Note: the PDK is modified. The flow below ran on ASAP7 with modified .lib files, in which the cells' delays, pin capacitances and power were randomly rescaled. The results are therefore not those of the original ASAP7. The other PDK files (.lef, .gds, wire RC) are unchanged.

`config.mk`:
```
export PLATFORM = asap7
export DESIGN_NAME = uart_rx
export DESIGN_NICKNAME = d
export VERILOG_FILES = /design/src/rtl/uart_pkg.sv /design/src/rtl/rx_sipo.sv /design/src/rtl/uart_rx.sv
export SDC_FILE = /design/constraint.sdc
export NUM_CORES = 1
export LEC_CHECK = 0
export BC_NLDM_LIB_FILES = /design/modified/asap7sc7p5t_AO_RVT_FF_nldm_211120.lib /design/modified/asap7sc7p5t_INVBUF_RVT_FF_nldm_220122.lib /design/modified/asap7sc7p5t_OA_RVT_FF_nldm_211120.lib /design/modified/asap7sc7p5t_SIMPLE_RVT_FF_nldm_211120.lib /design/modified/asap7sc7p5t_SEQ_RVT_FF_nldm_220123.lib
export BUFFER_PORTS_ARGS = -buffer_cell BUFx4_ASAP7_75t_R
export CAP_MARGIN = 20
export CORE_MARGIN = 1
export CORE_UTILIZATION = 45
export CORNER = BC
export CTS_BUF_LIST = BUFx8_ASAP7_75t_R
export CTS_CLUSTER_DIAMETER = 50
export DETAILED_ROUTE_END_ITERATION = 6
export GPL_ROUTABILITY_DRIVEN = 1
export GPL_TIMING_DRIVEN = 0
export SLEW_MARGIN = 5
export SYNTH_ARGS = -nofsm -noshare
export SYNTH_HDL_FRONTEND = slang
export SYNTH_SLANG_ARGS = --single-unit
export TNS_END_PERCENT = 20
```
`constraint.sdc`:
```
# times in ps, capacitances in fF
create_clock -name clk -period 730 [get_ports clk]
set_clock_uncertainty 5 [all_clocks]
set_input_delay 36.5 -clock clk [delete_from_list [all_inputs] [get_ports clk]]
set_output_delay 36.5 -clock clk [all_outputs]
set_load 0.5 [all_outputs]
```
`src/rtl/uart_pkg.sv`:
```
// uart_pkg: frame-format constants and receiver state
// encoding shared by the UART transmit and receive sides.
package uart_pkg;

  localparam int   DATA_BITS = 8;
  localparam logic START_BIT = 1'b0;
  localparam logic STOP_BIT  = 1'b1;

  typedef enum logic [2:0] {
    IDLE,
    START,
    DATA,
    PARITY,
    STOP,
    WAIT_HIGH
  } rx_state_t;

endpackage

```
`src/rtl/rx_sipo.sv`:
```
// rx_sipo: serial-in parallel-out register for the receiver.
// Bits enter at the MSB so an LSB-first frame lands in order.
module rx_sipo
  import uart_pkg::*;
(
  input  logic                 clk,
  input  logic                 rst_n,
  input  logic                 shift_i,
  input  logic                 clr_i,
  input  logic                 bit_i,
  output logic [DATA_BITS-1:0] data_o
);

  logic [DATA_BITS-1:0] data_q;

  always_ff @(posedge clk or negedge rst_n) begin
    if (!rst_n) begin
      data_q <= '0;
    end else if (clr_i) begin
      data_q <= '0;
    end else if (shift_i) begin
      data_q <= {bit_i, data_q[DATA_BITS-1:1]};
    end
  end

  assign data_o = data_q;

endmodule

```
`src/rtl/uart_rx.sv`:
```
// uart_rx: mid-bit sampling UART receiver, 8 data bits,
// optional even parity, one stop bit, one-cycle valid pulse.
module uart_rx
  import uart_pkg::*;
#(
  parameter int CLKS_PER_BIT = 868,
  parameter bit PARITY_EN    = 1'b0
) (
  input  logic                 clk,
  input  logic                 rst_n,
  input  logic                 rx,
  output logic [DATA_BITS-1:0] rx_data,
  output logic                 rx_valid,
  output logic                 frame_err,
  output logic                 parity_err,
  output logic                 busy
);

  localparam int CW  = $clog2(CLKS_PER_BIT);
  localparam int NBW = $clog2(DATA_BITS);
  localparam logic [CW-1:0] HALF_M1 =
    CW'(CLKS_PER_BIT / 2 - 1);
  localparam logic [CW-1:0] FULL_M1 =
    CW'(CLKS_PER_BIT - 1);

  logic s1_q, rxs_q, prev_q;
  logic [1:0] arm_q;
  logic fall;

  rx_state_t state_q, state_d;
  logic [CW-1:0] cnt_q, cnt_d;
  logic [NBW-1:0] nbit_q;
  logic par_q, perr_q, done_q, stop_q;
  logic shift, clr;
  logic tick_half, tick_full, last_bit;
  logic [DATA_BITS-1:0] sipo_data;

  logic [DATA_BITS-1:0] data_q;
  logic valid_q, ferr_q, perr_o_q;

  // arm_q keeps the reset value of the synchroniser from
  // looking like a real 1->0 edge when rx is low at release
  always_ff @(posedge clk or negedge rst_n) begin
    if (!rst_n) begin
      s1_q   <= 1'b1;
      rxs_q  <= 1'b1;
      prev_q <= 1'b0;
      arm_q  <= 2'b00;
    end else begin
      s1_q   <= rx;
      rxs_q  <= s1_q;
      arm_q  <= {arm_q[0], 1'b1};
      prev_q <= rxs_q & arm_q[1];
    end
  end

  assign fall      = prev_q & ~rxs_q;
  assign tick_half = (cnt_q == HALF_M1);
  assign tick_full = (cnt_q == FULL_M1);
  assign last_bit  = (nbit_q == NBW'(DATA_BITS - 1));

  always_ff @(posedge clk or negedge rst_n) begin
    if (!rst_n) begin
      state_q <= IDLE;
    end else begin
      state_q <= state_d;
    end
  end

  always_comb begin
    state_d = state_q;
    unique case (state_q)
      IDLE:
        if (fall) state_d = START;
      START:
        if (tick_half)
          state_d = (rxs_q == START_BIT) ? DATA : IDLE;
      DATA:
        if (tick_full && last_bit)
          state_d = PARITY_EN ? PARITY : STOP;
      PARITY:
        if (tick_full) state_d = STOP;
      STOP:
        if (tick_full)
          state_d = (rxs_q == STOP_BIT) ? IDLE : WAIT_HIGH;
      WAIT_HIGH:
        if (rxs_q) state_d = IDLE;
      default:
        state_d = IDLE;
    endcase
  end

  always_comb begin
    shift = 1'b0;
    clr   = 1'b0;
    cnt_d = cnt_q + 1'b1;
    busy  = (state_q != IDLE);
    unique case (state_q)
      IDLE: begin
        cnt_d = '0;
        clr   = fall;
      end
      START:
        if (tick_half) cnt_d = '0;
      DATA: begin
        shift = tick_full;
        if (tick_full) cnt_d = '0;
      end
      PARITY, STOP:
        if (tick_full) cnt_d = '0;
      default:
        cnt_d = '0;
    endcase
  end

  always_ff @(posedge clk or negedge rst_n) begin
    if (!rst_n) begin
      cnt_q    <= '0;
      nbit_q   <= '0;
      par_q    <= 1'b0;
      perr_q   <= 1'b0;
      done_q   <= 1'b0;
      stop_q   <= 1'b1;
      data_q   <= '0;
      valid_q  <= 1'b0;
      ferr_q   <= 1'b0;
      perr_o_q <= 1'b0;
    end else begin
      cnt_q   <= cnt_d;
      done_q  <= (state_q == STOP) && tick_full;
      valid_q <= done_q;
      if (clr) begin
        nbit_q <= '0;
        par_q  <= 1'b0;
        perr_q <= 1'b0;
      end else if (shift) begin
        nbit_q <= nbit_q + 1'b1;
        par_q  <= par_q ^ rxs_q;
      end else if (state_q == PARITY && tick_full) begin
        perr_q <= par_q ^ rxs_q;
      end
      if (state_q == STOP && tick_full)
        stop_q <= rxs_q;
      if (done_q) begin
        data_q   <= sipo_data;
        ferr_q   <= (stop_q != STOP_BIT);
        perr_o_q <= PARITY_EN & perr_q;
      end
    end
  end

  rx_sipo u_sipo (
    .clk     (clk),
    .rst_n   (rst_n),
    .shift_i (shift),
    .clr_i   (clr),
    .bit_i   (rxs_q),
    .data_o  (sipo_data)
  );

  assign rx_data    = data_q;
  assign rx_valid   = valid_q;
  assign frame_err  = ferr_q;
  assign parity_err = perr_o_q;

endmodule

```
`asap7_excerpts/config.mk`:
```
# Excerpt of asap7/config.mk
# A value set with ?= is a default, which the design's own settings replace.
export DONT_USE_CELLS          = *x1p*_ASAP7* *xp*_ASAP7*
export DONT_USE_CELLS          += SDF* ICG*
export IO_PLACER_H             ?= M4
export IO_PLACER_V             ?= M5
export MIN_ROUTING_LAYER       ?= M2
export MIN_CLK_ROUTING_LAYER   ?= M4
export MAX_ROUTING_LAYER       ?= M7
```
`asap7_excerpts/tech.lef`:
```
# Excerpt of asap7/lef/asap7_tech_1x_201209.lef
LAYER M1
  TYPE ROUTING ;
  DIRECTION VERTICAL ;
  PITCH 0.036 ;
  WIDTH 0.018 ;
END M1
LAYER M2
  TYPE ROUTING ;
  DIRECTION HORIZONTAL ;
  WIDTH 0.018 ;
  PITCH 0.045 0.036 ;
END M2
LAYER M3
  TYPE ROUTING ;
  DIRECTION VERTICAL ;
  PITCH 0.036 ;
  WIDTH 0.018 ;
END M3
LAYER M4
  TYPE ROUTING ;
  DIRECTION HORIZONTAL ;
  PITCH 0.048 ;
  WIDTH 0.024 ;
END M4
LAYER M5
  TYPE ROUTING ;
  DIRECTION VERTICAL ;
  PITCH 0.048 ;
  WIDTH 0.024 ;
END M5
LAYER M6
  TYPE ROUTING ;
  DIRECTION HORIZONTAL ;
  PITCH 0.064 ;
  WIDTH 0.032 ;
END M6
LAYER M7
  TYPE ROUTING ;
  DIRECTION VERTICAL ;
  PITCH 0.064 ;
  WIDTH 0.032 ;
  TYPE ROUTING ;
  DIRECTION VERTICAL ;
END M7
# Excerpt of asap7/lef/asap7sc7p5t_28_R_1x_220121a.lef
SITE asap7sc7p5t
  CLASS CORE ;
  SIZE 0.054 BY 0.270 ;
END asap7sc7p5t
```
`asap7_excerpts/setRC.tcl`:
```
# Excerpt of asap7/setRC.tcl
# Resistance in kohm and capacitance in fF, per um of wire. Final timing uses extracted values instead.
set_layer_rc -layer M2 -resistance 4.62311E-02 -capacitance 1.84542E-01
set_layer_rc -layer M3 -resistance 3.63251E-02 -capacitance 1.53955E-01
set_layer_rc -layer M4 -resistance 2.03083E-02 -capacitance 1.89434E-01
set_layer_rc -layer M5 -resistance 1.93005E-02 -capacitance 1.71593E-01
set_layer_rc -layer M6 -resistance 1.18619E-02 -capacitance 1.76146E-01
set_layer_rc -layer M7 -resistance 1.25311E-02 -capacitance 1.47030E-01
set_wire_rc -signal -resistance 3.23151E-02 -capacitance 1.73323E-01
set_wire_rc -clock -resistance 5.13971E-02 -capacitance 1.44549E-01
```
`asap7_excerpts/modified/cells.lib`:
```
/* modified .lib: these are not the original PDK's values */
/* Excerpt of the modified library that the flow read. Cells: for some kinds of gate, the type with
   the most total area after synthesis of the first run. It also covers part of the worst setup path
   after synthesis of the first run. Some of that path's arcs have their delay table, with only the
   index points near the path's slews and loads. Further tables are examples, with their first few
   index points only. Units and nominal conditions, the same in each file, are given once. Other
   cells, attributes and tables are omitted. */
/* /design/modified/asap7sc7p5t_AO_RVT_FF_nldm_211120.lib (modified) */
library (asap7sc7p5t_AO_RVT_FF_nldm_211120) {
  delay_model : table_lookup;
  capacitive_load_unit (1,ff);
  leakage_power_unit : "1pW";
  time_unit : "1ps";
  voltage_unit : "1V";
  nom_voltage : 0.77;
  lu_table_template (delay_template_7x7_x1) {
    variable_1 : input_net_transition;
    variable_2 : total_output_net_capacitance;
  }
  cell (AO21x1_ASAP7_75t_R) {
    area : 0.08748;
    leakage_power () {
      value : 93.4972;
    }
    pin (Y) {
      direction : output;
      function : "(A1 * A2) + (B)";
      timing () {
        related_pin : "A1";
        timing_sense : positive_unate;
        timing_type : combinational;
        cell_rise (delay_template_7x7_x1) {
          index_1 ("5, 10, 20");
          index_2 ("0.72, 1.44, 2.88");
          values ( \
            "17.2277, 20.4058, 26.0984", \
            "18.4544, 21.6377, 27.3227", \
            "20.4854, 23.7269, 29.4724" \
          );
        }
      }
    }
    pin (A1) {
      direction : input;
      capacitance : 0.713009;
      rise_capacitance : 0.713009;
      fall_capacitance : 0.703337;
    }
    pin (A2) {
      direction : input;
      capacitance : 0.729299;
      rise_capacitance : 0.729299;
      fall_capacitance : 0.729101;
    }
    pin (B) {
      direction : input;
      capacitance : 0.729632;
      rise_capacitance : 0.720841;
      fall_capacitance : 0.729632;
    }
  }
}
/* /design/modified/asap7sc7p5t_INVBUF_RVT_FF_nldm_220122.lib (modified) */
library (asap7sc7p5t_INVBUF_RVT_FF_nldm_211120) {
  lu_table_template (delay_template_7x7_x1) {
    variable_1 : input_net_transition;
    variable_2 : total_output_net_capacitance;
  }
  cell (BUFx2_ASAP7_75t_R) {
    area : 0.0729;
    leakage_power () {
      value : 153.082;
    }
    pin (Y) {
      direction : output;
      function : "A";
      timing () {
        related_pin : "A";
        timing_sense : positive_unate;
        timing_type : combinational;
        cell_rise (delay_template_7x7_x1) {
          index_1 ("5, 10, 20");
          index_2 ("1.44, 2.88");
          values ( \
            "21.0461, 24.8391", \
            "23.575, 27.3583", \
            "28.0566, 31.8163" \
          );
        }
      }
    }
    pin (A) {
      direction : input;
      capacitance : 0.594353;
      rise_capacitance : 0.594353;
      fall_capacitance : 0.594007;
    }
  }
  cell (INVx1_ASAP7_75t_R) {
    area : 0.04374;
    leakage_power () {
      value : 45.0104;
    }
    pin (Y) {
      direction : output;
      function : "!A";
      timing () {
        related_pin : "A";
        timing_sense : negative_unate;
        timing_type : combinational;
        cell_rise (delay_template_7x7_x1) {
          index_1 ("5, 10, 20");
          index_2 ("0.72, 1.44");
          values ( \
            "7.25876, 10.0188", \
            "9.32443, 12.3691", \
            "12.2477, 16.292" \
          );
        }
      }
    }
    pin (A) {
      direction : input;
      capacitance : 0.772599;
      rise_capacitance : 0.772556;
      fall_capacitance : 0.772599;
    }
  }
}
/* /design/modified/asap7sc7p5t_OA_RVT_FF_nldm_211120.lib (modified) */
library (asap7sc7p5t_OA_RVT_FF_nldm_211120) {
  lu_table_template (delay_template_7x7_x1) {
    variable_1 : input_net_transition;
    variable_2 : total_output_net_capacitance;
  }
  power_lut_template (power_template_7x7_x1) {
    variable_1 : input_transition_time;
    variable_2 : total_output_net_capacitance;
  }
  cell (OA21x2_ASAP7_75t_R) {
    area : 0.10206;
    leakage_power () {
      value : 126.681;
    }
    pin (Y) {
      direction : output;
      function : "(A1 * B) + (A2 * B)";
      timing () {
        related_pin : "A1";
        timing_sense : positive_unate;
        timing_type : combinational;
        cell_rise (delay_template_7x7_x1) {
          index_1 ("5, 10");
          index_2 ("1.44, 2.88, 5.76");
          values ( \
            "15.9379, 18.5166, 22.9338", \
            "17.4271, 20.0065, 24.4202" \
          );
        }
      }
      internal_power () {
        related_pin : "B";
        when : "(!A1 * A2)";
        rise_power (power_template_7x7_x1) {
          index_1 ("5, 10");
          index_2 ("1.44, 2.88, 5.76");
          values ( \
            "0.156981, 0.164246, 0.172341", \
            "0.152715, 0.159498, 0.168024" \
          );
        }
      }
    }
    pin (A1) {
      direction : input;
      capacitance : 0.599806;
      rise_capacitance : 0.591816;
      fall_capacitance : 0.599806;
    }
    pin (A2) {
      direction : input;
      capacitance : 0.629035;
      rise_capacitance : 0.629035;
      fall_capacitance : 0.628968;
    }
    pin (B) {
      direction : input;
      capacitance : 0.617231;
      rise_capacitance : 0.617231;
      fall_capacitance : 0.610374;
    }
  }
}
/* /design/modified/asap7sc7p5t_SIMPLE_RVT_FF_nldm_211120.lib (modified) */
library (asap7sc7p5t_SIMPLE_RVT_FF_nldm_250407) {
  lu_table_template (delay_template_7x7) {
    variable_1 : input_net_transition;
    variable_2 : total_output_net_capacitance;
  }
  power_lut_template (power_template_7x7) {
    variable_1 : input_transition_time;
    variable_2 : total_output_net_capacitance;
  }
  cell (AND2x4_ASAP7_75t_R) {
    area : 0.1458;
    pin (Y) {
      direction : output;
      function : "(A * B)";
      timing () {
        related_pin : "B";
        timing_sense : positive_unate;
        timing_type : combinational;
        cell_rise (delay_template_7x7) {
          index_1 ("20, 40");
          index_2 ("2.88, 5.76");
          values ( \
            "26.7651, 30.4751", \
            "31.7247, 35.4866" \
          );
        }
      }
    }
    pin (A) {
      direction : input;
      capacitance : 0.925198;
      rise_capacitance : 0.925198;
      fall_capacitance : 0.906658;
    }
    pin (B) {
      direction : input;
      capacitance : 0.891586;
      rise_capacitance : 0.890003;
      fall_capacitance : 0.891586;
    }
  }
  cell (AND3x1_ASAP7_75t_R) {
    area : 0.08748;
    cell_leakage_power : 86.4063;
    leakage_power () {
      value : 86.4063;
    }
    pin (Y) {
      direction : output;
      function : "(A * B * C)";
    }
    pin (A) {
      direction : input;
      capacitance : 0.535724;
      rise_capacitance : 0.534986;
      fall_capacitance : 0.535724;
    }
    pin (B) {
      direction : input;
      capacitance : 0.502207;
      rise_capacitance : 0.502207;
      fall_capacitance : 0.493046;
    }
    pin (C) {
      direction : input;
      capacitance : 0.529242;
      rise_capacitance : 0.529242;
      fall_capacitance : 0.519452;
    }
  }
  cell (NAND2x1_ASAP7_75t_R) {
    area : 0.08748;
    cell_leakage_power : 59.1485;
    leakage_power () {
      value : 59.1485;
    }
    pin (Y) {
      direction : output;
      function : "(!A) + (!B)";
      timing () {
        related_pin : "A";
        timing_sense : negative_unate;
        timing_type : combinational;
        cell_rise (delay_template_7x7) {
          index_1 ("5, 10, 20");
          index_2 ("0.72, 1.44, 2.88");
          values ( \
            "7.59984, 9.56206, 13.3763", \
            "9.2061, 11.18, 15.0203", \
            "12.0484, 14.3971, 18.3887" \
          );
        }
      }
      internal_power () {
        related_pin : "B";
        rise_power (power_template_7x7) {
          index_1 ("5, 10");
          index_2 ("0.72, 1.44, 2.88");
          values ( \
            "0.157985, 0.172729, 0.186219", \
            "0.144092, 0.156883, 0.171762" \
          );
        }
      }
    }
    pin (A) {
      direction : input;
      capacitance : 1.04661;
      rise_capacitance : 1.04661;
      fall_capacitance : 1.01395;
    }
    pin (B) {
      direction : input;
      capacitance : 1.04813;
      rise_capacitance : 1.04657;
      fall_capacitance : 1.04813;
    }
  }
  cell (NOR2x1_ASAP7_75t_R) {
    area : 0.08748;
    cell_leakage_power : 44.038;
    leakage_power () {
      value : 44.038;
    }
    pin (Y) {
      direction : output;
      function : "(!A * !B)";
      timing () {
        related_pin : "A";
        timing_sense : negative_unate;
        timing_type : combinational;
        cell_rise (delay_template_7x7) {
          index_1 ("5, 10, 20");
          index_2 ("0.72, 1.44, 2.88");
          values ( \
            "9.33562, 11.9348, 17.0185", \
            "11.0125, 13.6947, 18.8038", \
            "13.1729, 16.3707, 22.0478" \
          );
        }
      }
    }
    pin (A) {
      direction : input;
      capacitance : 1.00228;
      rise_capacitance : 0.96853;
      fall_capacitance : 1.00228;
    }
    pin (B) {
      direction : input;
      capacitance : 1.01585;
      rise_capacitance : 1.01585;
      fall_capacitance : 1.01405;
    }
  }
  cell (OR3x1_ASAP7_75t_R) {
    area : 0.08748;
    cell_leakage_power : 113.578;
    leakage_power () {
      value : 113.578;
    }
    pin (Y) {
      direction : output;
      function : "(A) + (B) + (C)";
      timing () {
        related_pin : "C";
        timing_sense : positive_unate;
        timing_type : combinational;
        cell_fall (delay_template_7x7) {
          index_1 ("20, 40, 80");
          index_2 ("1.44, 2.88, 5.76");
          values ( \
            "39.3254, 46.0565, 57.7373", \
            "43.4893, 50.4148, 62.2607", \
            "49.9522, 57.0816, 69.1835" \
          );
        }
      }
    }
    pin (A) {
      direction : input;
      capacitance : 0.751749;
      rise_capacitance : 0.751749;
      fall_capacitance : 0.750337;
    }
    pin (B) {
      direction : input;
      capacitance : 0.705165;
      rise_capacitance : 0.691679;
      fall_capacitance : 0.705165;
    }
    pin (C) {
      direction : input;
      capacitance : 0.743208;
      rise_capacitance : 0.728137;
      fall_capacitance : 0.743208;
    }
  }
  cell (OR3x2_ASAP7_75t_R) {
    area : 0.10206;
    pin (Y) {
      direction : output;
      function : "(A) + (B) + (C)";
      timing () {
        related_pin : "C";
        timing_sense : positive_unate;
        timing_type : combinational;
        cell_fall (delay_template_7x7) {
          index_1 ("20, 40, 80");
          index_2 ("2.88, 5.76, 11.52");
          values ( \
            "47.3014, 54.7614, 67.2802", \
            "52.0683, 59.6344, 72.2264", \
            "59.496, 67.2582, 80.116" \
          );
        }
      }
    }
    pin (A) {
      direction : input;
      capacitance : 0.752757;
      rise_capacitance : 0.752757;
      fall_capacitance : 0.751566;
    }
    pin (B) {
      direction : input;
      capacitance : 0.705104;
      rise_capacitance : 0.691486;
      fall_capacitance : 0.705104;
    }
    pin (C) {
      direction : input;
      capacitance : 0.739919;
      rise_capacitance : 0.724923;
      fall_capacitance : 0.739919;
    }
  }
  cell (OR4x1_ASAP7_75t_R) {
    area : 0.10206;
    pin (Y) {
      direction : output;
      function : "(A) + (B) + (C) + (D)";
      timing () {
        related_pin : "B";
        timing_sense : positive_unate;
        timing_type : combinational;
        cell_fall (delay_template_7x7) {
          index_1 ("20, 40, 80");
          index_2 ("2.88, 5.76");
          values ( \
            "54.3484, 66.8746", \
            "60.72, 73.4158", \
            "70.6093, 83.5626" \
          );
        }
      }
    }
    pin (A) {
      direction : input;
      capacitance : 0.755469;
      rise_capacitance : 0.755469;
      fall_capacitance : 0.753687;
    }
    pin (B) {
      direction : input;
      capacitance : 0.705692;
      rise_capacitance : 0.692466;
      fall_capacitance : 0.705692;
    }
    pin (C) {
      direction : input;
      capacitance : 0.704184;
      rise_capacitance : 0.689616;
      fall_capacitance : 0.704184;
    }
    pin (D) {
      direction : input;
      capacitance : 0.725009;
      rise_capacitance : 0.709171;
      fall_capacitance : 0.725009;
    }
  }
  cell (TIEHIx1_ASAP7_75t_R) {
    area : 0.04374;
    cell_leakage_power : 0.838901;
    leakage_power () {
      value : 0.838901;
    }
    pin (H) {
      direction : output;
      function : "1";
    }
  }
  cell (XNOR2x1_ASAP7_75t_R) {
    area : 0.17496;
    pin (Y) {
      direction : output;
      function : "(A * B) + (!A * !B)";
      timing () {
        related_pin : "B";
        timing_sense : non_unate;
        timing_type : combinational;
        cell_rise (delay_template_7x7) {
          index_1 ("5, 10, 20");
          index_2 ("0.72, 1.44");
          values ( \
            "11.5339, 14.5221", \
            "13.3941, 16.364", \
            "16.1434, 19.6102" \
          );
        }
      }
    }
    pin (A) {
      direction : input;
      capacitance : 1.39541;
      rise_capacitance : 1.35836;
      fall_capacitance : 1.39541;
    }
    pin (B) {
      direction : input;
      capacitance : 1.41037;
      rise_capacitance : 1.39851;
      fall_capacitance : 1.41037;
    }
  }
  cell (XNOR2x2_ASAP7_75t_R) {
    area : 0.16038;
    cell_leakage_power : 134.298;
    leakage_power () {
      value : 134.298;
    }
    pin (Y) {
      direction : output;
      function : "(A * B) + (!A * !B)";
    }
    pin (A) {
      direction : input;
      capacitance : 0.898259;
      rise_capacitance : 0.892939;
      fall_capacitance : 0.898259;
    }
    pin (B) {
      direction : input;
      capacitance : 0.841902;
      rise_capacitance : 0.841902;
      fall_capacitance : 0.76212;
    }
  }
}
/* /design/modified/asap7sc7p5t_SEQ_RVT_FF_nldm_220123.lib (modified) */
library (asap7sc7p5t_SEQ_RVT_FF_nldm_220123) {
  lu_table_template (delay_template_7x7) {
    variable_1 : input_net_transition;
    variable_2 : total_output_net_capacitance;
  }
  power_lut_template (passive_power_template_7x1) {
    variable_1 : input_transition_time;
  }
  cell (DFFASRHQNx1_ASAP7_75t_R) {
    area : 0.37908;
    leakage_power () {
      value : 156.35;
    }
    pin (QN) {
      direction : output;
      function : "IQN";
      timing () {
        related_pin : "CLK";
        timing_sense : non_unate;
        timing_type : rising_edge;
        cell_fall (delay_template_7x7) {
          index_1 ("5, 10");
          index_2 ("2.88, 5.76, 11.52");
          values ( \
            "53.7701, 64.8484, 82.7146", \
            "55.5387, 66.6136, 84.4791" \
          );
        }
      }
    }
    pin (CLK) {
      direction : input;
      capacitance : 0.407553;
      rise_capacitance : 0.407553;
      fall_capacitance : 0.407396;
      internal_power () {
        when : "(!D * !RESETN * !SETN * !QN)";
        rise_power (passive_power_template_7x1) {
          index_1 ("5, 10");
          values ( \
            "0.30105, 0.296694" \
          );
        }
      }
    }
    pin (D) {
      direction : input;
      capacitance : 0.504977;
      rise_capacitance : 0.504977;
      fall_capacitance : 0.502614;
    }
    pin (RESETN) {
      direction : input;
      capacitance : 0.650356;
      rise_capacitance : 0.650356;
      fall_capacitance : 0.648245;
    }
    pin (SETN) {
      direction : input;
      capacitance : 0.943213;
      rise_capacitance : 0.941309;
      fall_capacitance : 0.943213;
    }
    ff (IQN,IQNN) {
      clear : "!SETN";
      clocked_on : "CLK";
      next_state : "!D";
      preset : "!RESETN";
    }
  }
}
```
# results with the modified .lib
======== Word-level counts from Yosys, hierarchy flattened ========
Index checks and enable logic that the tools add are counted.
Widths: inputs -> output; s select.
word-level totals
  bits in registers ....................... 41
  word-level logic and storage cells ...... 58
  output and inout bits ................... 12
  bits of input ports ..................... 3
cells by class
  equality and inequality tests ........... 14
  $add $sub $neg .......................... 2
  bitwise gates (word level) .............. 4
  reduce and logical (&&, ||, !) cells .... 7
  mux-type cells .......................... 18
operators with widths
  cell                   number
  $mux 3                 9
  $mux 10                2
  $pmux 10 s2            1
  $pmux 3 s6             1
  $mux 8                 2
  $ne 2x2->1 const B     6
  $add 10x1->10 const B  1
  $eq 10x10->1 const B   1
  $eq 10x9->1 const B    1
  $eq 3x3->1 const B     3
  $eq 3x2->1 const B     2
  $reduce_and 6->1       1
  $add 3x1->3 const B    1
  $eq 3x1->1 const B     1
  $logic_not 3->1        1
  $reduce_bool 3->1      1
  $reduce_or 3->1        1
  $and 1x1->1            2
  $logic_and 1x1->1      2
  $mux 1                 2
  $mux 2                 1
  $not 1->1              2
  $reduce_bool 2->1      1

======== Longest topological paths before layout ========
Gate-level depths: netlist of the first run.
  depth after elaboration ................. 4
  gate-level depth with buffers ........... 7
  depth with buffers taken out ............ 6

======== Modules after synthesis ========
Synthesis of the first run repeated with hierarchy kept, for this count alone.
unflattened totals
  cell total of the unflattened synthesis .. 200
  area, all modules ....................... 29.175 um^2
modules (own cells, without submodules)
  module   instances  seq. area each (um^2)  area an instance (um^2)  cells an instance
  uart_rx  1          12.510                 23.707                   163
  rx_sipo  1          3.033                  5.468                    37

======== Worst setup path before layout of the first run ========
No wires, ideal clock.
  kind .................................... flip-flop to flip-flop
  start ................................... register cnt_q[0]
  end ..................................... register cnt_q[9]
  arrival time ............................ 295.3 ps
  clock period less this slack ............ 317.3 ps
  cell stages (with the launch flop) ...... 7
  path buffers ............................ 0
  setup time .............................. 17.0 ps
  required time ........................... 708.0 ps
  slack ................................... 412.7 ps
  path through ............................ DFFASRHQNx1 -> OR4x1 -> OR3x2 -> OR3x1 -> OR2x2 -> XNOR2x1 -> AND2x4
between the ends
  word-level cells in the longest chain between the ends .. 3
  elaborated cells on any way between the ends .. 6
  those cells by class .................... add/sub: 1; eq/ne: 2; mux: 3
RTL lines
  what                                   RTL line                                        source
  start, declared                        uart_rx.sv:31                                   logic [CW-1:0] cnt_q, cnt_d;
  start signal, assigned                 uart_rx.sv:129                                  cnt_q <= cnt_d;
  $add 10x1->10 (tied with other cells)  uart_rx.sv:96                                   cnt_d = cnt_q + 1'b1;
  $mux 10 (on tied branches)             uart_rx.sv:104, uart_rx.sv:107, uart_rx.sv:110
  $pmux 10 s2 *                          uart_rx.sv:98                                   unique case (state_q)
  via cnt_d[9]                           uart_rx.sv:31
The timed path passes the listed nets; every way through them passes the cells marked *.
A chain may end at the register's enable or synchronous reset.

======== Final worst setup path of the first run ========
Same ends and word-level chain as after synthesis.

======== The excerpt's cells in the synthesized netlist of the first run ========
instances and area
  library cell      number  area (um^2)
  DFFASRHQNx1       41      15.542
  NAND2x1           16      1.400
  OA21x2            13      1.327
  INVx1             24      1.050
  AND3x1            11      0.962
  AO21x1            6       0.525
  OR3x1             5       0.437
  OR4x1             4       0.408
  XNOR2x2           2       0.321
  BUFx2             4       0.292
  NOR2x1            3       0.262
  XNOR2x1           1       0.175
  AND2x4            1       0.146
  OR3x2             1       0.102
  TIEHIx1           1       0.044
  other types (17)  38      4.636
  all cells         171     27.629

======== Slew, load and delay along the worst setup path after synthesis of the first run ========
No wires, ideal clock.
start of the path
  kind .................................... flip-flop to flip-flop
  clock arrival at the launching flip-flop .. 0.0 ps
arcs
  library cell  arc        transitions   input slew (ps)  load (fF)  arc delay (ps)
  DFFASRHQNx1   CLK to QN  rise to fall  0.0              5.34       61.5
  OR4x1         B to Y     fall to fall  44.2             3.08       62.7
  OR3x2         C to Y     fall to fall  35.3             2.94       51.1
  OR3x1         C to Y     fall to fall  23.0             2.20       43.5
  OR2x2         B to Y     fall to fall  25.8             1.93       36.2
  XNOR2x1       B to Y     fall to rise  15.4             0.89       15.6
  AND2x4        B to Y     rise to rise  24.1             0.50       24.7
end of the path
  arrival time ............................ 295.3 ps
  required time ........................... 708.0 ps
  slack ................................... 412.7 ps

# results with the modified .lib
==> results of run 1 <==
==> worst paths after layout <==
| kind | startpoint | end | slack [ps] | cells past startpoint |
|---|---|---|---|---|
| max reg2reg | cnt_q[0]$_DFF_PN0_ | cnt_q[9]$_DFF_PN0_ | 393 | 6 |
| min reg2reg | s1_q$_DFF_PN1_ | rxs_q$_DFF_PN1_ | 34 | 1 |
| max in group asynchronous | rst_n | stop_q$_DFFE_PN1P_ | 649 | 2 |
| max | cnt_q[0]$_DFF_PN0_ | cnt_q[9]$_DFF_PN0_ | 393 | 6 |
| min | rx | s1_q$_DFF_PN1_ | 2 | 2 |
| min in group asynchronous | rst_n | state_q[1]$_DFFE_PN0P_ | 13 | 2 |
==> kinds of logic after synthesis <==
| group | count (synthesis) | share of synthesized area |
|---|---|---|
| other cells | 2 | 0.00317 |
| simple gates | 54 | 0.183 |
| compound gates | 39 | 0.169 |
| xor+xnor | 4 | 0.0237 |
| flops | 41 | 0.563 |
| buf+inv | 31 | 0.0591 |
==> registers in the layout, summed over array words and instances (netlist names) <==
signal,cells
cnt_q,10
rx_data,8
u_sipo.data_o,8
nbit_q,3
state_q,3
arm_q,2
done_q,1
frame_err,1
prev_q,1
rx_valid,1
rxs_q,1
s1_q,1
stop_q,1
==> per-layer routing <==
layer / vias up / part of all wire / GRT usage
M1: 646 / - / -
M2: 944 / 0.39 / 0.126
M3: 64 / 0.52 / 0.119
M4: 10 / 0.060 / 0.0183
M5: 0 / 0.022 / 0.0160
M6: 0 / 0 / 0
M7: - / 0 / 0
==> report_power, final <==
part | leakage [uW] | internal [uW] | switching [uW]
combinational | 0.0132 | 26.9 | 35.3
sequential | 0.00347 | 55.2 | 8.35
clock | 0.00147 | 29.0 | 26.0
==> cell type report <==
class	instances	area [sq um]
Fill cell	307	25.2
Sequential cell	41	15.5
Multi-Input combinational cell	97	10.4
Tie cell	43	1.88
Tap cell	56	1.63
Timing Repair Buffer	15	1.47
Inverter	25	1.11
Clock buffer	5	0.875
Buffer	6	0.525
Clock inverter	3	0.175
==> cell usage after synthesis, types with 2 or more instances <==
| library cell | count | share of area |
|---|---|---|
| INVx1 | 24 | 0.038 |
| AO21x1 | 6 | 0.019 |
| OAI22x1 | 8 | 0.042 |
| OR4x1 | 4 | 0.015 |
| DFFASRHQNx1 | 41 | 0.56 |
| OA211x2 | 2 | 0.0084 |
| AND3x1 | 11 | 0.035 |
| XNOR2x2 | 2 | 0.012 |
| OA31x2 | 2 | 0.016 |
| NOR2x1 | 3 | 0.0095 |
| OR5x1 | 2 | 0.0084 |
| OAI21x1 | 5 | 0.021 |
| OR3x1 | 5 | 0.016 |
| OR2x2 | 4 | 0.013 |
| AND2x2 | 5 | 0.016 |
| OA21x2 | 13 | 0.048 |
| NAND2x1 | 16 | 0.051 |
| BUFx2 | 4 | 0.011 |
==> worst reg2reg max path: stages, from the launching register on <==
cell and delay [ps]:
DFFASRHQNx1 70, OR4x1 67, OR3x2 54, OR3x1 47
OR2x2 39, XNOR2x1 17, AND2x4 25
==> metrics by stage <==
stage	std cells	total power [uW]	worst slack [ps]	cell area [sq um]
6_report	291	181	393	33.6
5_1_grt	291	187	385	33.6
4_1_cts	291	181	393	33.6
3_5_place_dp	281	126	397	32.4
3_3_place_gp	281	125	401	32.4
2_1_floorplan	212	116	413	29.4
==> flow_metrics.py, run 1 <==
metrics = {
    "outcome": {
        "run_status": "completed",
    },
    "route": {
        "drc": 0,
        "drt_iter0_markers": 6,
        "first_pass_iters": 3,
        "drt-wirelength-per-cell_um": 1.43,
        "drt.antenna.violating_nets": 0,
        "wirelength_m2_um": 163,
        "wl_m4_um": 25,
        "wl_m3_um": 218,
        "vias": 1664,
        "finalWirelength_um": 417,
        "avgViaCountPerCell": 5.72,
    },
    "clock_tree": {
        "clock_path_buffers": 2,
        "ctsHoldBuffers": 2,
        "insertion_delay_ps": 61,
        "numCtsBuffers": 5,
        "h-tree-depth": 2,
        "cts_tree": "built",
        "clock_sinks": 41,
        "clk_pin_slew_worst_paths_ps": 18,
        "cts_setup_buffers": 0,
        "cts-root-buf": "BUFx8",
        "cts_resized": 0,
    },
    "min_path": {
        "hp-class": "in -> reg",
    },
    "synth": {
        "ys_warn_count": 1,
        "ys_types": 32,
        "synth_cells": 171,
        "avgSynthCellArea_sq_um": 0.162,
        "ys_async_sr_fraction": 1.00,
        "seq_area_frac_synth": 0.563,
        "netlist_area_sq_um": 27.6,
        "synth-seq-cells": 41,
        "ys.flop_type": "DFFASRHQNx1",
    },
    "finish": {
        "fin_util": 0.571,
        "fin_nets": 237,
        "mostFrequentLayoutCells": "TIEHIx1 (42), DFFASRHQNx1 (41), INVx1 (25)",
        "drive_above_1_share": 0.268,
        "area_growth_pct": 21.5,
        "n_antenna_cell": 0,
        "final_common_cell": "TIEHIx1",
    },
    "sta": {
        "rsz0062_at_grt": "no",
        "whs_ps": 1.98,
        "fmax_mhz": 2970,
        "layout_min_cycle_time_ps": 337,
        "fin_crit_sh": 0.462,
        "relSlewSlack": 0.682,
        "setup_viol": 0,
        "finalSetupTns_ps": 0,
        "finalHoldViolations": 0,
        "drv_slew": 0,
        "tightest_slew_ps": 102,
    },
    "pwr": {
        "power_per_cell_area_mw_per_mm2": 5380,
        "ir_worst_vdd_v": 0.00152,
        "leakage_uw": 0.0181,
    },
    "critical_path": {
        "worstPathRequired_ps": 772,
        "critical-path-max-stage-delay_ps": 70,
        "crit_type": "reg -> reg",
        "crit_arrival_ps": 380,
        "cp_top_family": "simple AND/OR/NAND/NOR gates",
        "worst_path_max_delay_cell": "DFFASRHQNx1",
        "crit_path_max_fanout": 7,
        "cp-end-kind": "flip-flop",
        "cp_num_buf_inv": 0,
        "worstPathCellList": "OR4x1 > OR3x2 > OR3x1 > OR2x2 > XNOR2x1 > AND2x4",
        "start_kind": "flip-flop",
    },
    "global_route": {
        "grt_pass1_wl_um": 725,
        "grt_overflow": 0,
        "grt_max_degree": 42,
        "grt_util_all_layers": 0.0573,
        "first_global_vias": 1610,
    },
    "floorplanning": {
        "die_h_um": 9.84,
        "die-area_sq_um": 96.7,
        "chipWidth_um": 9.84,
        "rows": 28,
        "pin_count": 15,
        "start_util": 0.470,
        "coreArea_sq_um": 58.8,
    },
    "placement": {
        "hpwl_um": 307,
        "portBuffers": 13,
        "gp_congestion": 0.537,
    },
    "flow_run": {
        "maxCapViolCount": 0,
    },
}
(Power assumes the default switching activity.)
==> run 2: changes to the inputs <==
- ABC_AREA: not set -> 1
- PLACE_DENSITY: not set -> 0.66
- clock period: 730 -> 290 ps (I/O delays scaled with it)
# results with the modified .lib
==> run 2 against run 1 <==
  * Largest cell class unchanged
  * Wire length is 1.7% higher
  * Die area increased by 9.7%
  * Combinational power grew to 3.2 times the previous value
  * Sequential cell count unchanged
  * Non-clock buffer count rose by 3
  * Core utilization shrank 1.3 points
  * Setup slack got worse by 350 ps
  * Design area is 11% higher
  * Cell count is 13% higher
  * Critical path type unchanged
  * Count of clock-buffer cells in the layout unchanged
  * Power grew to 2.7 times the previous value
==> flow_metrics.py, run 2 <==
metrics = {
    "outcome": {
        "run_status": "completed",
    },
    "global_route": {
        "grt_pass1_wl_um": 744,
        "first_global_vias": 1698,
        "grt_max_degree": 39,
        "grt_util_all_layers": 0.0529,
        "grt_overflow": 0,
    },
    "synth": {
        "synth.area.top_cells": "DFFASRHQNx1 (50%), NOR2x1 (7.1%), NAND3x1 (6.7%), NAND2x1 (5.9%), OAI21x1 (5.6%)",
        "ys_async_sr_fraction": 1.00,
        "synth_top_area_share": 0.501,
        "ys_warn_count": 1,
        "synthXorXnorAreaFrac": 0.0259,
        "avgSynthCellArea_sq_um": 0.154,
        "ys.flop_type": "DFFASRHQNx1",
        "synthAdderAreaFrac": 0,
        "synth_comb_area_leader": "simple AND/OR/NAND/NOR gates",
        "yosysTopAreaCell": "DFFASRHQNx1",
        "synthSimpleGateAreaFrac": 0.251,
        "synth-seq-cells": 41,
        "netlist_area_sq_um": 31.0,
        "seq_area_frac_synth": 0.501,
        "synth_cells": 202,
        "synth.most_common_cell": "DFFASRHQNx1",
        "synth_top_cells_by_count": "DFFASRHQNx1 (41), INVx1 (30), NOR2x1 (25), NAND2x1 (21), OAI21x1 (15)",
        "synth_compound_area_frac": 0.143,
        "ys_types": 25,
    },
    "pwr": {
        "leakage_uw": 0.0185,
        "switching_share": 0.477,
        "seqPwrFrac": 0.320,
        "report.power.total_uw": 494,
        "p_int_uw": 258,
        "ir_worst_vdd_v": 0.00483,
        "clkPwrFrac": 0.280,
        "p_comb_frac": 0.400,
        "power_per_cell_area_mw_per_mm2": 13200,
        "p_sw_uw": 235,
    },
    "clock_tree": {
        "clk_pin_slew_worst_paths_ps": 18,
        "cts_resized": 0,
        "clock_path_buffers": 2,
        "cts-root-buf": "BUFx8",
        "h-tree-depth": 2,
        "ctsHoldBuffers": 6,
        "cts_setup_buffers": 0,
        "clock_sinks": 41,
        "cts_tree": "built",
        "insertion_delay_ps": 61,
        "numCtsBuffers": 5,
    },
    "route": {
        "drt.antenna.violating_nets": 0,
        "wirelength_m2_um": 184,
        "drt-wirelength-per-cell_um": 1.28,
        "drc": 0,
        "finalWirelength_um": 424,
        "wl_m4_um": 17,
        "drt_iter0_markers": 37,
        "vias": 1806,
        "first_pass_iters": 3,
        "avgViaCountPerCell": 5.47,
        "wl_m3_um": 213,
    },
    "sta": {
        "finalHoldViolations": 0,
        "layout_min_cycle_time_ps": 248,
        "setup_viol": 0,
        "fin_crit_sh": 0.856,
        "rsz0062_at_grt": "no",
        "drv_slew": 0,
        "tightest_slew_ps": 172,
        "relSlewSlack": 0.464,
        "finalSetupTns_ps": 0,
        "fmax_mhz": 4030,
    },
    "finish": {
        "final_common_cell": "TIEHIx1",
        "n_antenna_cell": 0,
        "largest-register": "cnt_q",
        "fin_nets": 272,
        "n_fill_cell": 369,
        "drive_above_1_share": 0.204,
        "area_growth_pct": 20.5,
        "mostFrequentLayoutCells": "TIEHIx1 (42), DFFASRHQNx1 (41), INVx1 (31)",
        "largest_reg_flops": 10,
    },
    "critical_path": {
        "worstPathCellList": "NOR2x2 > NAND3x1 > NOR2x2 > NAND2x2 > NAND2x2 > BUFx12f > OAI22x1",
        "crit_type": "reg -> reg",
        "critical-path-max-stage-delay_ps": 66,
        "cp_top_family": "simple AND/OR/NAND/NOR gates",
        "worstPathRequired_ps": 331,
        "crit_arrival_ps": 289,
        "worst-r2r-setup-slack_ps": 42,
        "cp-end-kind": "flip-flop",
        "worst_path_max_delay_cell": "DFFASRHQNx1",
        "crit_path_max_fanout": 10,
        "cp_num_buf_inv": 1,
        "start_kind": "flip-flop",
    },
    "placement": {
        "gp_congestion": 0.517,
        "hpwl_um": 314,
        "portBuffers": 13,
    },
    "floorplanning": {
        "rows": 30,
        "coreArea_sq_um": 66.9,
        "pin_count": 15,
        "die-area_sq_um": 106,
        "start_util": 0.463,
        "die_h_um": 10.3,
        "chipWidth_um": 10.3,
    },
    "min_path": {
        "hp-class": "in -> reg",
    },
    "flow_run": {
        "maxCapViolCount": 0,
    },
}
## run 2: changes by cell type in the layout (fill, tap and decap cells not counted), moves of 5 or more
cell,change
NAND2x1,+5
INVx1,+6
INVx2,+5
NOR2x1,+22
AO21x1,+6
AND3x1,-6
OAI21x1,+10
OA21x2,-11
OR3x1,-5
NAND3x1,+13
## run 2: kinds of logic after synthesis
group,Yosys count
buffers and inverters,43
XOR/XNOR,5
flip-flops,41
other,2
AND/OR/NAND/NOR,72
AO/OA/AOI/OAI,39
## run 2: per-layer routing
metal	share of wire	GRT usage	up-vias
M6	0	0	0
M5	0.019	0.0160	0
M1	-	-	719
M7	0	0	-
M4	0.040	0.0146	14
M2	0.43	0.125	1015
M3	0.50	0.103	58
## run 2: layout make-up
| cell class | count | area (sq um) | area share |
|---|---|---|---|
| plain buffers | 5 | 0.569 | 0.0152 |
| clock buffers | 5 | 0.875 | 0.0234 |
| clock inverters | 3 | 0.175 | 0.00468 |
| inverters | 38 | 1.81 | 0.0484 |
| multi-input cells | 116 | 13.0 | 0.348 |
| flip-flops and latches | 41 | 15.5 | 0.416 |
| well taps | 60 | 1.75 | 0.0468 |
| tie cells | 43 | 1.88 | 0.0503 |
| repair buffers | 19 | 1.76 | 0.0472 |
## run 2: tightest hold or removal path, cell delays in order
cell	delay (ps)
BUFx2	17
BUFx4	29
BUFx2	23
## run 2: final timing paths
| path | cells past startpoint | start | endpoint |
|---|---|---|---|
| max | 7 | cnt_q[0]$_DFF_PN0_ | u_sipo.data_o[1]$_DFFE_PN0P_ |
| min | 3 | rx | s1_q$_DFF_PN1_ |
| max reg2reg | 7 | cnt_q[0]$_DFF_PN0_ | u_sipo.data_o[1]$_DFFE_PN0P_ |
| min reg2reg | 1 | s1_q$_DFF_PN1_ | rxs_q$_DFF_PN1_ |
| max in group asynchronous | 5 | rst_n | cnt_q[1]$_DFF_PN0_ |
| min in group asynchronous | 4 | rst_n | stop_q$_DFFE_PN1P_ |
## run 2: metrics by stage
| stage | util | instances | worst slack (ps) | hold slack [ps] | cell area (sq um) |
|---|---|---|---|---|---|
| after floorplan | - | 243 | 58.0 | -20.2 | 32.8 |
| after global routing | 0.558 | 330 | 34.3 | 1.12 | 37.4 |
| after detailed placement | 0.536 | 316 | 45.9 | 24.7 | 35.9 |
| after global placement | 0.536 | 316 | 46.5 | 24.7 | 35.9 |
| final | 0.558 | 330 | 41.8 | 1.75 | 37.4 |
| after CTS | 0.558 | 330 | 41.6 | 0.750 | 37.4 |
## run 2: power groups by stage
stage,registers (uW),logic [uW],clock network [uW]
final,158,197,138
after floorplan,160,165,0
after CTS,158,198,141
after global routing,159,209,146
after global placement,161,195,0
after detailed placement,162,195,0
==> run 3: changes to the inputs <==
- ABC_CLOCK_PERIOD_IN_PS: not set -> 290
- CORE_UTILIZATION: 45 -> 40
- PLACE_DENSITY: 0.66 -> not set
# results with the modified .lib
==> run 3 against run 2 <==
  * Non-clock buffer count did not move
  * Combinational power about the same
  * Sequential cell count unchanged
  * Setup slack improved by 1.3 ps
  * Global-route usage down 0.28 points
==> flow_metrics.py, run 3 (same netlist as run 2, synthesis figures left out) <==
metrics = {
    "placement": {
        "hpwl_um": 304,
        "place_ws_ps": 45.4,
        "dpl.cell_count": 320,
        "gp_congestion": 0.506,
        "dpl_cell_area_sq_um": 36.0,
        "portBuffers": 13,
    },
    "route": {
        "drt-wirelength-per-cell_um": 1.28,
        "wl_m4_um": 26,
        "finalWirelength_um": 429,
        "drt_iter0_markers": 25,
        "drc": 0,
        "wirelength_m2_um": 175,
        "drt.antenna.violating_nets": 0,
        "highest_layer": "M5",
        "vias": 1770,
        "avgViaCountPerCell": 5.30,
        "first_pass_iters": 3,
        "wl_m3_um": 215,
    },
    "floorplanning": {
        "pin_count": 15,
        "coreArea_sq_um": 75.6,
        "rows": 32,
        "die-area_sq_um": 117,
        "die_h_um": 10.8,
        "start_util": 0.410,
        "chipWidth_um": 10.8,
    },
    "sta": {
        "relSlewSlack": 0.494,
        "fin_ws_ps": 43.1,
        "fmax_mhz": 4050,
        "tightest_slew_ps": 162,
        "fin_crit_sh": 0.851,
        "drv_slew": 0,
        "finalHoldViolations": 0,
        "finalSetupTns_ps": 0,
        "setup_viol": 0,
        "rsz0062_at_grt": "no",
        "layout_min_cycle_time_ps": 247,
    },
    "critical_path": {
        "cp-end-kind": "flip-flop",
        "worstPathRequired_ps": 330,
        "crit_type": "reg -> reg",
        "crit_arrival_ps": 287,
        "start_kind": "flip-flop",
        "crit_path_max_fanout": 10,
        "crit_path_start": "cnt_q[7]$_DFF_PN0_",
        "timing.rr.start": "cnt_q[7]$_DFF_PN0_",
    },
    "finish": {
        "n_fill_cell": 412,
        "n_antenna_cell": 0,
        "largest_reg_flops": 10,
        "area_growth_pct": 20.8,
        "final_common_cell": "TIEHIx1",
        "stdcell_area_sq_um": 37.5,
        "mostFrequentLayoutCells": "TIEHIx1 (42), DFFASRHQNx1 (41), INVx1 (32)",
        "fin_cells": 334,
        "largest-register": "cnt_q",
        "fin_nets": 272,
        "drive_above_1_share": 0.200,
    },
    "global_route": {
        "grt_util_all_layers": 0.0502,
        "grt_max_degree": 39,
        "grt_overflow": 0,
        "grt_pass1_wl_um": 726,
        "first_global_vias": 1672,
    },
    "clock_tree": {
        "insertion_delay_ps": 61,
        "cts_resized": 0,
        "cts-root-buf": "BUFx8",
        "cts_tree": "built",
        "numCtsBuffers": 5,
        "clock_path_buffers": 2,
        "clock_sinks": 41,
        "clk_pin_slew_worst_paths_ps": 18,
        "h-tree-depth": 2,
    },
    "pwr": {
        "leakage_uw": 0.0185,
        "ir_worst_vdd_v": 0.00379,
        "power_per_cell_area_mw_per_mm2": 13100,
    },
    "min_path": {
        "hp-class": "in -> reg",
        "worstHoldStart": "rx",
    },
    "outcome": {
        "run_status": "completed",
    },
    "flow_run": {
        "maxCapViolCount": 0,
    },
}
## run 3: metal layers
| metal | up-vias | track usage |
|---|---|---|
| M7 | - | 0 |
| M6 | 0 | 0 |
| M5 | 0 | 0.0163 |
| M4 | 12 | 0.0193 |
| M3 | 51 | 0.105 |
| M2 | 988 | 0.104 |
| M1 | 719 | - |
## run 3: critical path, stage by stage, from the launching register on
cell	delay, ps
DFFASRHQNx1	71
INVx3	22
NOR2x2	13
NAND3x1	16
NOR2x2	19
NAND2x2	28
NAND2x2	13
BUFx12f	29
OAI22x1	10
## run 3: per-stage QoR
stage | power [uW] | util | hold WS, ps
after floorplan | 324 | - | -20.2
after global placement | 356 | 0.476 | 24.6
after detailed placement | 358 | 0.476 | 24.8
after CTS | 497 | 0.496 | 1.00
after global routing | 515 | 0.496 | 0.428
final | 492 | 0.496 | 1.71
## run 3: worst paths after layout
check / slack, ps / endpoint / cells after the start
max: 43 / u_sipo.data_o[1]$_DFFE_PN0P_ / 8
min: 2 / s1_q$_DFF_PN1_ / 3
max reg2reg: 43 / u_sipo.data_o[1]$_DFFE_PN0P_ / 8
min reg2reg: 33 / arm_q[1]$_DFF_PN0_ / 1
max in group asynchronous: 164 / nbit_q[2]$_DFFE_PN0P_ / 5
min in group asynchronous: 14 / s1_q$_DFF_PN1_ / 4
## run 3: layout make-up
cell class	count	area (sq um)	share of cell area
Inverter	38	1.81	0.0483
Multi-Input combinational cell	116	13.0	0.347
Timing Repair Buffer	19	1.76	0.0471
Tie cell	43	1.88	0.0502
Clock inverter	3	0.146	0.00389
Buffer	5	0.569	0.0152
Clock buffer	5	0.875	0.0234
Tap cell	64	1.87	0.0498
Sequential cell	41	15.5	0.415
## run 3: power breakdown
group	switching (uW)	leakage [uW]	internal (uW)
registers	23.5	0.00344	134
logic	148	0.0136	50.7
clock network	63.7	0.00143	72.4
total	235	0.0185	258
## run 3: what timing repair did
item	4_1_cts	5_1_grt
hold endpoints to repair	42	0
setup buffers	0	0
hold buffers	6	0
